`src/rtl/calc_sequencer.sv`:
```
// ---------------------------------------------------------------------------
// calc_sequencer
//   Control sequencer for a two-operand add/subtract calculator. It collects
//   operand A and the operation from the key stream, then collects operand B.
//   After that it launches the ALU, waits a bounded time for completion and
//   shows the result. It also handles chained operations, errors and clear.
//
// Ports
//   clock       in   system clock, rising edge
//   reset       in   asynchronous active-high reset
//   key_trig    in   one-cycle pulse per debounced key press
//   key_value   in   [3:0] key code (0-9 digit, A add, B sub, C clear, E equals)
//   operand     in   [7:0] current entry, two's complement
//   over_range  in   entry magnitude exceeds 127
//   alu_done    in   ALU completion pulse
//   alu_result  in   [7:0] ALU result, valid with alu_done
//   alu_ovf     in   ALU overflow, valid with alu_done
//   entry_clr   out  one-cycle pulse that clears the entry module
//   op_a, op_b  out  [7:0] latched operands
//   op_sel      out  0 add, 1 subtract
//   alu_start   out  one-cycle ALU launch pulse
//   result      out  [7:0] displayed result
//   error       out  error indicator
//   state       out  [2:0] state code (A=0 B=1 EXEC=2 WAIT=3 SHOW=4 ERR=5)
//
// ALU handshake: alu_start is a single-cycle request. It is high exactly
// while state reads S_EXEC. The ALU answers with a single-cycle alu_done,
// and alu_result/alu_ovf are valid in that cycle. The sequencer samples
// alu_done only in S_WAIT. A response that arrives in any other state
// (for example after clear or reset) is dropped.
// ---------------------------------------------------------------------------
module calc_sequencer #(
    parameter logic [7:0] TIMEOUT = 8'd200
) (
    input  logic       clock,
    input  logic       reset,
    input  logic       key_trig,
    input  logic [3:0] key_value,
    input  logic [7:0] operand,
    input  logic       over_range,
    input  logic       alu_done,
    input  logic [7:0] alu_result,
    input  logic       alu_ovf,
    output logic       entry_clr,
    output logic [7:0] op_a,
    output logic [7:0] op_b,
    output logic       op_sel,
    output logic       alu_start,
    output logic [7:0] result,
    output logic       error,
    output logic [2:0] state
);

    typedef enum logic [2:0] {
        S_A    = 3'd0,
        S_B    = 3'd1,
        S_EXEC = 3'd2,
        S_WAIT = 3'd3,
        S_SHOW = 3'd4,
        S_ERR  = 3'd5
    } state_t;

    state_t     state_q, state_d;
    logic [7:0] op_a_q, op_a_d;
    logic [7:0] op_b_q, op_b_d;
    logic       op_sel_q, op_sel_d;
    logic [7:0] result_q, result_d;
    logic       error_q, error_d;
    logic       entry_clr_q, entry_clr_d;
    logic       alu_start_q, alu_start_d;
    logic [7:0] wait_cnt_q, wait_cnt_d;

    // Key decode; every class is qualified by key_trig.
    logic key_op, key_sub, key_clr, key_eq, key_digit;

    always_comb begin
        key_op    = key_trig && ((key_value == 4'hA) || (key_value == 4'hB));
        key_sub   = (key_value == 4'hB);
        key_clr   = key_trig && (key_value == 4'hC);
        key_eq    = key_trig && (key_value == 4'hE);
        key_digit = key_trig && (key_value <= 4'd9);
    end

    always_comb begin
        state_d     = state_q;
        op_a_d      = op_a_q;
        op_b_d      = op_b_q;
        op_sel_d    = op_sel_q;
        result_d    = result_q;
        error_d     = error_q;
        entry_clr_d = 1'b0;
        alu_start_d = 1'b0;
        wait_cnt_d  = wait_cnt_q;

        if (key_clr) begin
            // Clear wins over everything, including a completing ALU.
            state_d     = S_A;
            op_a_d      = 8'd0;
            op_b_d      = 8'd0;
            op_sel_d    = 1'b0;
            result_d    = 8'd0;
            error_d     = 1'b0;
            entry_clr_d = 1'b1;
            wait_cnt_d  = 8'd0;
        end else begin
            case (state_q)
                S_A: begin
                    if (key_op) begin
                        if (over_range) begin
                            state_d  = S_ERR;
                            error_d  = 1'b1;
                            result_d = 8'd0;
                        end else begin
                            op_a_d      = operand;
                            op_sel_d    = key_sub;
                            entry_clr_d = 1'b1;
                            state_d     = S_B;
                        end
                    end
                end
                S_B: begin
                    if (key_op) begin
                        op_sel_d = key_sub;
                    end else if (key_eq) begin
                        if (over_range) begin
                            state_d  = S_ERR;
                            error_d  = 1'b1;
                            result_d = 8'd0;
                        end else begin
                            op_b_d      = operand;
                            state_d     = S_EXEC;
                            // Registered, so the pulse lines up with S_EXEC.
                            alu_start_d = 1'b1;
                        end
                    end
                end
                S_EXEC: begin
                    wait_cnt_d = 8'd0;
                    state_d    = S_WAIT;
                end
                S_WAIT: begin
                    wait_cnt_d = wait_cnt_q + 8'd1;
                    if (alu_done) begin
                        // Completion is checked before the timeout, so
                        // alu_done in the final wait cycle counts as a
                        // completion.
                        if (alu_ovf) begin
                            state_d  = S_ERR;
                            error_d  = 1'b1;
                            result_d = 8'd0;
                        end else begin
                            result_d    = alu_result;
                            entry_clr_d = 1'b1;
                            state_d     = S_SHOW;
                        end
                    end else if (wait_cnt_q == (TIMEOUT - 8'd1)) begin
                        // The counter reaches TIMEOUT on this edge.
                        state_d  = S_ERR;
                        error_d  = 1'b1;
                        result_d = 8'd0;
                    end
                end
                S_SHOW: begin
                    if (key_op) begin
                        op_a_d      = result_q;
                        op_sel_d    = key_sub;
                        entry_clr_d = 1'b1;
                        state_d     = S_B;
                    end else if (key_digit) begin
                        // The entry module keeps this digit as the start of
                        // a new operand, so no clear is sent.
                        state_d = S_A;
                    end
                end
                S_ERR: begin
                    error_d  = 1'b1;
                    result_d = 8'd0;
                end
                default: begin
                    state_d = S_A;
                end
            endcase
        end
    end

    always_ff @(posedge clock or posedge reset) begin
        if (reset) begin
            state_q     <= S_A;
            op_a_q      <= 8'd0;
            op_b_q      <= 8'd0;
            op_sel_q    <= 1'b0;
            result_q    <= 8'd0;
            error_q     <= 1'b0;
            entry_clr_q <= 1'b0;
            alu_start_q <= 1'b0;
            wait_cnt_q  <= 8'd0;
        end else begin
            state_q     <= state_d;
            op_a_q      <= op_a_d;
            op_b_q      <= op_b_d;
            op_sel_q    <= op_sel_d;
            result_q    <= result_d;
            error_q     <= error_d;
            entry_clr_q <= entry_clr_d;
            alu_start_q <= alu_start_d;
            wait_cnt_q  <= wait_cnt_d;
        end
    end

    assign entry_clr = entry_clr_q;
    assign op_a      = op_a_q;
    assign op_b      = op_b_q;
    assign op_sel    = op_sel_q;
    assign alu_start = alu_start_q;
    assign result    = result_q;
    assign error     = error_q;
    assign state     = state_q;

endmodule

```
`config.mk`:
```
export PLATFORM = asap7
export DESIGN_NAME = calc_sequencer
export DESIGN_NICKNAME = d
export VERILOG_FILES = /design/src/rtl/calc_sequencer.sv
export SDC_FILE = /design/constraint.sdc
export NUM_CORES = 1
export LEC_CHECK = 0
export BUFFER_PORTS_ARGS = -buffer_cell BUFx2_ASAP7_75t_R
export CORE_AREA = 1 1 8.8 9
export CORNER = TC
export CTS_CLUSTER_DIAMETER = 30
export CTS_CLUSTER_SIZE = 24
export DETAILED_ROUTE_END_ITERATION = 12
export DIE_AREA = 0 0 9.8 10
export HOLD_SLACK_MARGIN = 15.0
export PLACE_DENSITY_LB_ADDON = 0.1
export SYNTH_ARGS = -nofsm -noshare
export SYNTH_HDL_FRONTEND = slang
export SYNTH_SLANG_ARGS = --single-unit
```
`constraint.sdc`:
```
# times in ps, capacitances in fF
create_clock -name clock -period 335 [get_ports clock]
set_input_delay 67 -clock clock [delete_from_list [all_inputs] [get_ports clock]]
set_output_delay 67 -clock clock [all_outputs]
set_load 3 [all_outputs]
```
==> results of run 1 <==
[flip-flops by register name (all words and copies together) (netlist names), 3 cells and up]
signal,cells
state,3
op_a,8
wait_cnt_q,8
op_b,8
result,8
[routing by layer]
metal | up-vias | share of wire (%)
M7 | - | 0
M3 | 163 | 48
M2 | 1312 | 37
M1 | 956 | -
M6 | 0 | 0
M4 | 37 | 10
M5 | 0 | 4.6
[critical path: cells and delay by family, from the launching register on]
kind | cells | cell delay (ps)
AO/OA/AOI/OAI | 1 | 29
AND/OR/NAND/NOR | 4 | 128
flip-flops | 1 | 97
buffers and inverters | 1 | 34
[how the worst min path moves through the flow]
stage | from | end | slack [ps] | depth (start not counted)
after floorplan | op_sel$_DFFE_PP0P_ | op_sel$_DFFE_PP0P_ | 70 | 2
after global placement | op_a[2]$_DFFE_PP0P_ | op_a[2]$_DFFE_PP0P_ | 70 | 2
after detailed placement | op_a[2]$_DFFE_PP0P_ | op_a[2]$_DFFE_PP0P_ | 70 | 2
after CTS | operand[4] | op_b[4]$_DFFE_PP0P_ | 26 | 2
after global routing | operand[4] | op_b[4]$_DFFE_PP0P_ | 24 | 2
final | operand[0] | op_b[0]$_DFFE_PP0P_ | 26 | 2
[power groups by stage]
stage	clock network, mW	registers (mW)	logic, mW
2_1_floorplan	0	0.149	0.182
3_3_place_gp	0	0.156	0.218
3_5_place_dp	0	0.156	0.218
4_1_cts	0.0794	0.152	0.219
5_1_grt	0.0825	0.154	0.229
6_report	0.0783	0.152	0.218
[synthesized netlist by cell type, drive strengths merged]
library cell and count:
INV 43, DFFASRHQN 39, AO21 30, AND3 15, NOR2 11, AO32 10, BUF 10, OA21 9
OAI21 9, AO22 8, NAND2 7, OR3 7, OR4 7, AND2 6, OR2 4, AND5 3
NOR3 3, AND4 2, OA211 2, AOI211 1, AOI21 1, MAJ 1, OAI22 1, OR5 1
TIEHI 1, XOR2 1
[kinds of logic (layout without fill, tap and decap cells)]
| family | after synthesis | count (layout) | synth area share (%) |
|---|---|---|---|
| AOI/OAI and AO/OA | 71 | 71 | 23.4 |
| buffers and inverters | 53 | 114 | 9.26 |
| other | 1 | 39 | 0.137 |
| xor gates and xnor gates | 1 | 1 | 0.502 |
| and+or+nand+nor | 66 | 66 | 20.0 |
| DFF | 39 | 39 | 46.3 |
| adders and majority gates | 1 | 1 | 0.411 |
[final cells by class]
type	instances	area (um2)
multi-input cells	139	14.2
clock inverters	1	0.0875
well taps	58	1.69
tie cells	39	1.71
fillers	356	20.7
clock buffers	7	0.642
flip-flops and latches	39	14.8
inverters	43	1.97
repair buffers	63	4.69
[through the flow]
step                      utilization [%]  hold WS (ps)
after CTS                            65.7          25.9
final                                65.7          26.0
after global routing                 65.7          23.7
after floorplan                         -          69.7
after detailed placement             64.5          70.1
after global placement               64.5          70.1
==> impl_metrics.py, run 1 <==
metrics = {
    "outcome": {
        "outcome": "finished clean",
    },
    "floorplanning": {
        "initial_core_util_pct": 52.9,
        "die_w_um": 9.80,
        "placementRows": 29,
        "placeableCoreArea_um2": 60.5,
        "ios": 57,
        "dieArea_um2": 98.0,
        "die_h_um": 10,
    },
    "clock_network": {
        "clk_pin_slew_ps": 38,
        "numCtsBuffers": 5,
        "cts_sinks": 39,
        "cts_tree": "built",
        "clk_latency_ps": 53,
        "cts_max_level": 2,
        "cts_root_buf": "BUFx2",
        "clock_path_buffers": 2,
        "cts_setup_buffers": 0,
        "ctsHoldBuffers": 0,
        "post_cts_resized": 0,
    },
    "grt": {
        "gr-total-overflow": 0,
        "grt_pass1_wl_mm": 1.04,
        "grt_pass1_vias": 2281,
        "busiest_layer": "M2",
        "m3_usage_pct": 16.2,
        "grt_usage_pct": 8.11,
        "grt_use_m4_pct": 2.38,
        "grt_util_m2_pct": 17.8,
        "grt_max_degree": 40,
    },
    "timing": {
        "setup_viol": 0,
        "maxSlewViolCount": 0,
        "skew_ps": 5.53,
        "fin_crit_ps": 307,
        "setup_tns_ps": 0,
        "slew-limit-headroom_pct": 61.0,
        "worstMarginPinSlew_ps": 125,
        "post-route-period-util_pct": 91.6,
        "rsz0062_at_grt": "false",
        "fin_ws_ps": 28.2,
        "finalHoldViolCount": 0,
        "fmax_ghz": 3.26,
    },
    "placed_design": {
        "preCtsSetupSlack_ps": 32.8,
        "hpwlAfterDp_um": 490,
        "dp_cells": 381,
        "port_buffers": 56,
        "placed_area_um2": 39.0,
        "gp_congestion": 0.555,
    },
    "setup_path": {
        "crit_type": "flop to flop",
        "r2r_start": "state[0]$_DFFE_PP0P_",
        "rrSetupSlack_ps": 28,
        "worstReg2RegEnd": "wait_cnt_q[7]$_DFFE_PP0P_",
        "cp_max_fo": 15,
        "setup.worst_path.end_class": "flop",
        "arrival_ps": 345,
        "startpoint": "state[0]$_DFFE_PP0P_",
        "worstSetupStartpointType": "flop",
        "critical_path.most_common_cell": "AND2x2",
        "endpoint": "wait_cnt_q[7]$_DFFE_PP0P_",
        "r2r_cells": 6,
        "slowest_stage": "DFFASRHQNx1",
        "crit_chain": "INVx2 -> AND3x1 -> AND2x2 -> OA21x2 -> OR3x1 -> AND2x2",
        "required_ps": 373,
        "max_stage_delay_ps": 97,
    },
    "power_and_ir_drop": {
        "p_comb_share_pct": 48.6,
        "clkPwrFrac_pct": 17.5,
        "ir_worst_vdd_mv": 2.56,
        "p_sw_share_pct": 41.0,
        "powerDensity_nw_per_um2": 11300,
        "p_leak_nw": 27.5,
        "power_uw": 449,
        "power.switching_uw": 184,
        "sequentialPowerShare_pct": 34.0,
        "internal_power_uw": 265,
    },
    "routing": {
        "vias": 2468,
        "first_pass_iters": 3,
        "via_per_inst": 6.34,
        "routed_wl_um": 628,
        "drc": 0,
        "ant_nets": 0,
        "routed-wl-m3_um": 301,
        "drt-m2-wl_um": 233,
        "drtIter0Drc": 54,
        "wl_m4_um": 64,
        "wire_per_inst_um": 1.61,
    },
    "synth": {
        "ys_seq_elements": 39,
        "yosysSeqAreaShare_pct": 46.3,
        "yosys.area.top_type_share_pct": 46.3,
        "synth_top_cell_by_area": "DFFASRHQNx1",
        "synth.avg_cell_area_um2": 0.138,
        "synth_warnings": 1,
        "synth_cell_types": 33,
        "synth_area_leaders": "DFFASRHQNx1 (46%), AO21x1 (7.9%), INVx1 (5.3%)",
        "synth_cells": 232,
        "syn_area_um2": 32.0,
    },
    "layout": {
        "instances_no_fill": 389,
        "antenna_cells": 0,
        "nets": 356,
        "drive_above_1_share_pct": 30.5,
        "syn_to_final_growth_pct": 24.4,
        "final_common_cell": "BUFx2",
        "final_cell_mix": "BUFx2 (62), INVx1 (39), DFFASRHQNx1 (39), TIEHIx1 (39), AO21x1 (29)",
        "fin_area_um2": 39.7,
    },
    "min_path": {
        "min_path_type": "input pin to flop",
    },
    "job": {
        "drv_cap": 0,
    },
}
Note: power is estimated with default switching activity, not from simulation.
==> inputs of run 2 (changes only) <==
--- a/config.mk
+++ b/config.mk
@@ -13,7 +13,7 @@
 export DETAILED_ROUTE_END_ITERATION = 12
 export DIE_AREA = 0 0 9.8 10
 export HOLD_SLACK_MARGIN = 15.0
-export PLACE_DENSITY_LB_ADDON = 0.1
+export PLACE_DENSITY = 0.83
 export SYNTH_ARGS = -nofsm -noshare
 export SYNTH_HDL_FRONTEND = slang
 export SYNTH_SLANG_ARGS = --single-unit
==> run 2 against run 1 <==
Compared with the run above: worst setup slack gained 9.7 ps; via count is 2.5% higher; non-clock buffer count up 1; wire length increased by 1.9%; clock skew is 0.27 ps higher; utilization rose by 0.17 points; critical path depth unchanged; critical path type unchanged.
==> impl_metrics.py, run 2 (synthesis gave the netlist of run 1 again) <==
metrics = {
    "timing": {
        "maxSlewViolCount": 0,
        "finalHoldViolCount": 0,
        "fmax_ghz": 3.37,
        "setup_viol": 0,
        "rsz0062_at_grt": "false",
        "worstMarginPinSlew_ps": 116,
        "setup_tns_ps": 0,
        "slew-limit-headroom_pct": 63.7,
        "skew_ps": 5.80,
        "fin_crit_ps": 297,
        "post-route-period-util_pct": 88.7,
    },
    "clock_network": {
        "ctsHoldBuffers": 0,
        "cts_max_level": 2,
        "clk_latency_ps": 54,
        "clock_path_buffers": 2,
        "cts_tree": "built",
        "cts_sinks": 39,
        "cts_root_buf": "BUFx2",
        "post_cts_resized": 0,
        "cts_setup_buffers": 0,
        "clk_pin_slew_ps": 39,
        "numCtsBuffers": 5,
    },
    "floorplanning": {
        "placementRows": 29,
        "dieArea_um2": 98.0,
        "ios": 57,
        "die_h_um": 10,
        "initial_core_util_pct": 52.9,
        "die_w_um": 9.80,
        "placeableCoreArea_um2": 60.5,
    },
    "setup_path": {
        "endpoint": "result[1]$_DFFE_PP0P_",
        "required_ps": 385,
        "crit_type": "flop to flop",
        "cp_max_fo": 8,
        "r2r_cells": 6,
        "setup.worst_path.end_class": "flop",
        "worstSetupStartpointType": "flop",
        "worstReg2RegEnd": "result[1]$_DFFE_PP0P_",
        "r2r_start": "wait_cnt_q[1]$_DFFE_PP0P_",
        "rrSetupSlack_ps": 38,
        "startpoint": "wait_cnt_q[1]$_DFFE_PP0P_",
        "arrival_ps": 347,
    },
    "job": {
        "drv_cap": 0,
    },
    "layout": {
        "antenna_cells": 0,
        "nets": 357,
        "drive_above_1_share_pct": 30.7,
        "syn_to_final_growth_pct": 24.7,
        "final_common_cell": "BUFx2",
        "nFillCells": 331,
        "final_cell_mix": "BUFx2 (61), INVx1 (39), DFFASRHQNx1 (39), TIEHIx1 (39), AO21x1 (29)",
        "seqCellArea_um2": 14.8,
        "multi_input_area_um2": 14.2,
    },
    "grt": {
        "grt_usage_pct": 8.26,
        "grt_pass1_wl_mm": 1.06,
        "gr-total-overflow": 0,
        "grt_max_degree": 40,
        "grt_pass1_vias": 2393,
    },
    "power_and_ir_drop": {
        "powerDensity_nw_per_um2": 11300,
        "ir_worst_vdd_mv": 3.19,
        "power_uw": 452,
        "p_leak_nw": 27.6,
    },
    "routing": {
        "drc": 0,
        "via_per_inst": 6.49,
        "routed_wl_um": 640,
        "drtIter0Drc": 66,
        "ant_nets": 0,
        "vias": 2530,
        "first_pass_iters": 4,
        "wire_per_inst_um": 1.64,
    },
    "min_path": {
        "min_path_type": "input pin to flop",
    },
    "outcome": {
        "outcome": "finished clean",
    },
    "placed_design": {
        "hpwlAfterDp_um": 496,
        "gp_congestion": 0.532,
        "port_buffers": 56,
    },
}
## run 2: metrics by stage
stage	cell area, um2	hold WS [ps]	util, %	setup slack, ps	std cells
3_5_place_dp	39.1	70.0	64.7	25.1	382
3_3_place_gp	39.1	70.0	64.7	27.2	382
4_1_cts	39.8	23.9	65.9	38.1	390
2_1_floorplan	33.6	69.7	-	61.0	270
6_report	39.8	25.1	65.9	37.9	390
5_1_grt	39.8	21.9	65.9	30.3	390
## run 2: worst min path at each step
stage                        startpoint                  end  slack, ps  cells after the start
finish                       operand[0]  op_b[0]$_DFFE_PP0P_         25                      2
floorplan            op_sel$_DFFE_PP0P_   op_sel$_DFFE_PP0P_         70                      2
CTS                          operand[3]  op_b[3]$_DFFE_PP0P_         24                      2
detailed placement  op_a[3]$_DFFE_PP0P_  op_a[3]$_DFFE_PP0P_         70                      2
global placement    op_a[2]$_DFFE_PP0P_  op_a[2]$_DFFE_PP0P_         70                      2
global route                 operand[0]  op_b[0]$_DFFE_PP0P_         22                      2
## run 2: critical path, stage by stage, from the launching register on
cell,delay [ps]
DFFASRHQNx1,93
NOR3x2,23
AND5x1,50
NOR3x1,25
OR3x1,32
AO21x2,34
AO32x1,34
## run 2: cell type report
class | instances | share of cell area [%]
clock inverter | 2 | 0.439
timing repair buffer | 64 | 12.0
multi-input combinational | 139 | 35.6
inverter | 43 | 4.94
tap | 58 | 4.24
tie | 39 | 4.28
sequential | 39 | 37.1
clock buffer | 6 | 1.43
## run 2: power by group
part / leakage (nW) / internal [mW] / switching [mW]
Clock: 0.853 / 0.0309 / 0.0476
Sequential: 5.83 / 0.134 / 0.0137
Combinational: 20.9 / 0.100 / 0.125
## run 2: layer usage
layer	up-vias	GRT usage (%)	part of all wire, %	routed length [um]
M6	0	0	0	0
M3	180	17.5	49	316
M2	1349	16.6	33	210
M5	0	3.94	6.4	41
M4	43	2.22	11	71
M7	-	0	0	0
M1	958	-	-	-
==> inputs of run 3 (changes only) <==
--- a/config.mk
+++ b/config.mk
@@ -6,14 +6,15 @@
 export NUM_CORES = 1
 export LEC_CHECK = 0
 export BUFFER_PORTS_ARGS = -buffer_cell BUFx2_ASAP7_75t_R
-export CORE_AREA = 1 1 8.8 9
+export CORE_AREA = 1 1 8.7 8.9
 export CORNER = TC
+export CTS_BUF_LIST = BUFx8_ASAP7_75t_R
 export CTS_CLUSTER_DIAMETER = 30
 export CTS_CLUSTER_SIZE = 24
 export DETAILED_ROUTE_END_ITERATION = 12
-export DIE_AREA = 0 0 9.8 10
+export DIE_AREA = 0 0 9.7 9.9
 export HOLD_SLACK_MARGIN = 15.0
-export PLACE_DENSITY = 0.83
+export PLACE_DENSITY = 0.84
 export SYNTH_ARGS = -nofsm -noshare
 export SYNTH_HDL_FRONTEND = slang
 export SYNTH_SLANG_ARGS = --single-unit
==> constraint.sdc (replaced) <==
# times in ps, capacitances in fF
create_clock -name clock -period 335 [get_ports clock]
set_input_delay 67 -clock clock [delete_from_list [all_inputs] [get_ports clock]]
set_output_delay 67 -clock clock [all_outputs]
set_load 5 [all_outputs]
==> run 3 against run 2 <==
Compared with the run above: sequential share of layout area down 0.14 points; via count down 2.1%; combinational power up 6%; die area down 2.0%; sequential cell count unchanged; global-route usage down 0.24 points; cell count down 1.0%; clock power up 29%.
==> impl_metrics.py, run 3 (synthesis gave the netlist of run 1 again) <==
metrics = {
    "layout": {
        "drive_above_1_share_pct": 30.0,
        "nFillCells": 330,
        "final_common_cell": "BUFx2",
        "seqCellArea_um2": 14.8,
        "final_cell_mix": "BUFx2 (56), INVx1 (40), DFFASRHQNx1 (39), TIEHIx1 (39), AO21x1 (29)",
        "multi_input_area_um2": 14.2,
        "syn_to_final_growth_pct": 25.1,
        "antenna_cells": 0,
        "nets": 355,
        "instances_no_fill": 386,
    },
    "power_and_ir_drop": {
        "p_comb_share_pct": 48.4,
        "p_leak_nw": 28.0,
        "powerDensity_nw_per_um2": 12300,
        "sequentialPowerShare_pct": 31.1,
        "power.switching_uw": 206,
        "clkPwrFrac_pct": 20.5,
        "internal_power_uw": 288,
        "power_uw": 494,
        "p_sw_share_pct": 41.7,
        "ir_worst_vdd_mv": 3.11,
    },
    "routing": {
        "vias": 2478,
        "ant_nets": 0,
        "drtIter0Drc": 78,
        "drc": 0,
        "wire_per_inst_um": 1.64,
        "routed_wl_um": 632,
        "first_pass_iters": 3,
        "via_per_inst": 6.42,
    },
    "clock_network": {
        "cts_sinks": 39,
        "ctsHoldBuffers": 0,
        "numCtsBuffers": 5,
        "cts_max_level": 2,
        "post_cts_resized": 0,
        "cts_root_buf": "BUFx8",
        "cts_setup_buffers": 0,
        "clk_pin_slew_ps": 17,
        "clk_latency_ps": 48,
        "clock_path_buffers": 2,
        "cts_tree": "built",
    },
    "timing": {
        "maxSlewViolCount": 0,
        "skew_ps": 2.99,
        "setup_viol": 0,
        "post-route-period-util_pct": 92.5,
        "slew-limit-headroom_pct": 64.0,
        "rsz0062_at_grt": "false",
        "fin_crit_ps": 310,
        "worstMarginPinSlew_ps": 115,
        "setup_tns_ps": 0,
        "fin_ws_ps": 25.2,
        "finalHoldViolCount": 0,
        "hold_ws_ps": 39.3,
        "fmax_ghz": 3.23,
    },
    "setup_path": {
        "cp_max_fo": 15,
        "setup.worst_path.end_class": "flop",
        "required_ps": 366,
        "r2r_start": "state[0]$_DFFE_PP0P_",
        "max_stage_delay_ps": 92,
        "startpoint": "state[0]$_DFFE_PP0P_",
        "critical_path.most_common_cell": "AND2x2",
        "arrival_ps": 341,
        "worstSetupStartpointType": "flop",
        "crit_chain": "INVx2 -> AND3x1 -> AND2x2 -> OA21x2 -> OR3x1 -> AND2x2",
        "crit_type": "flop to flop",
        "slowest_stage": "DFFASRHQNx1",
    },
    "min_path": {
        "min_path_type": "input pin to flop",
        "min_from": "operand[3]",
    },
    "floorplanning": {
        "die_h_um": 9.90,
        "ios": 57,
        "die_w_um": 9.70,
        "placementRows": 28,
        "initial_core_util_pct": 55.1,
        "placeableCoreArea_um2": 58.0,
        "dieArea_um2": 96.0,
    },
    "grt": {
        "busiest_layer": "M2",
        "grt_util_m2_pct": 18.0,
        "grt_use_m4_pct": 2.56,
        "grt_pass1_vias": 2239,
        "m3_usage_pct": 15.4,
        "grt_max_degree": 40,
        "grt_usage_pct": 8.02,
        "grt_pass1_wl_mm": 1.00,
        "gr-total-overflow": 0,
    },
    "placed_design": {
        "dp_cells": 378,
        "hpwlAfterDp_um": 498,
        "gp_congestion": 0.517,
        "preCtsSetupSlack_ps": 26.2,
        "port_buffers": 56,
    },
    "outcome": {
        "outcome": "finished clean",
    },
    "job": {
        "drv_cap": 0,
    },
}
-- run 3: worst paths after layout --
kind,slack [ps],cells after the start,endpoint
max,25,6,wait_cnt_q[7]$_DFFE_PP0P_
min,39,2,op_b[3]$_DFFE_PP0P_
max reg2reg,25,6,wait_cnt_q[7]$_DFFE_PP0P_
min reg2reg,70,2,op_a[5]$_DFFE_PP0P_
max in group asynchronous,248,3,op_sel$_DFFE_PP0P_
min in group asynchronous,54,3,wait_cnt_q[1]$_DFFE_PP0P_
-- run 3: critical path: cells and delay by family, from the launching register on --
family	cells	cell delay, ps
and+or+nand+nor	4	134
DFF	1	92
buffers and inverters	1	35
AOI/OAI and AO/OA	1	29
-- run 3: layout make-up --
class,instances,area share (%)
Multi-Input combinational cell,139,35.4
Timing Repair Buffer,62,11.7
Inverter,43,4.92
Clock inverter,3,0.474
Tie cell,39,4.27
Tap cell,56,4.08
Sequential cell,39,37.0
Clock buffer,5,2.19
-- run 3: per-stage QoR --
| stage | cell area [um2] | util (%) |
|---|---|---|
| after detailed placement | 38.9 | 67.2 |
| final | 40.0 | 69.0 |
| after global placement | 38.9 | 67.2 |
| after CTS | 40.0 | 69.0 |
| after floorplan | 33.6 | - |
| after global routing | 40.0 | 69.0 |
-- run 3: power groups by stage --
| stage | Sequential [mW] | Combinational (mW) | Clock (mW) |
|---|---|---|---|
| 2_1_floorplan | 0.149 | 0.202 | 0 |
| 3_3_place_gp | 0.156 | 0.237 | 0 |
| 3_5_place_dp | 0.156 | 0.239 | 0 |
| 4_1_cts | 0.154 | 0.240 | 0.101 |
| 5_1_grt | 0.155 | 0.249 | 0.105 |
| 6_report | 0.154 | 0.239 | 0.101 |
-- run 3: routing by layer --
metal  up-vias  routed length, um
M1         954                  -
M7           -                  0
M5           0                 42
M6           0                  0
M2        1289                223
M3         188                298
M4          47                 68
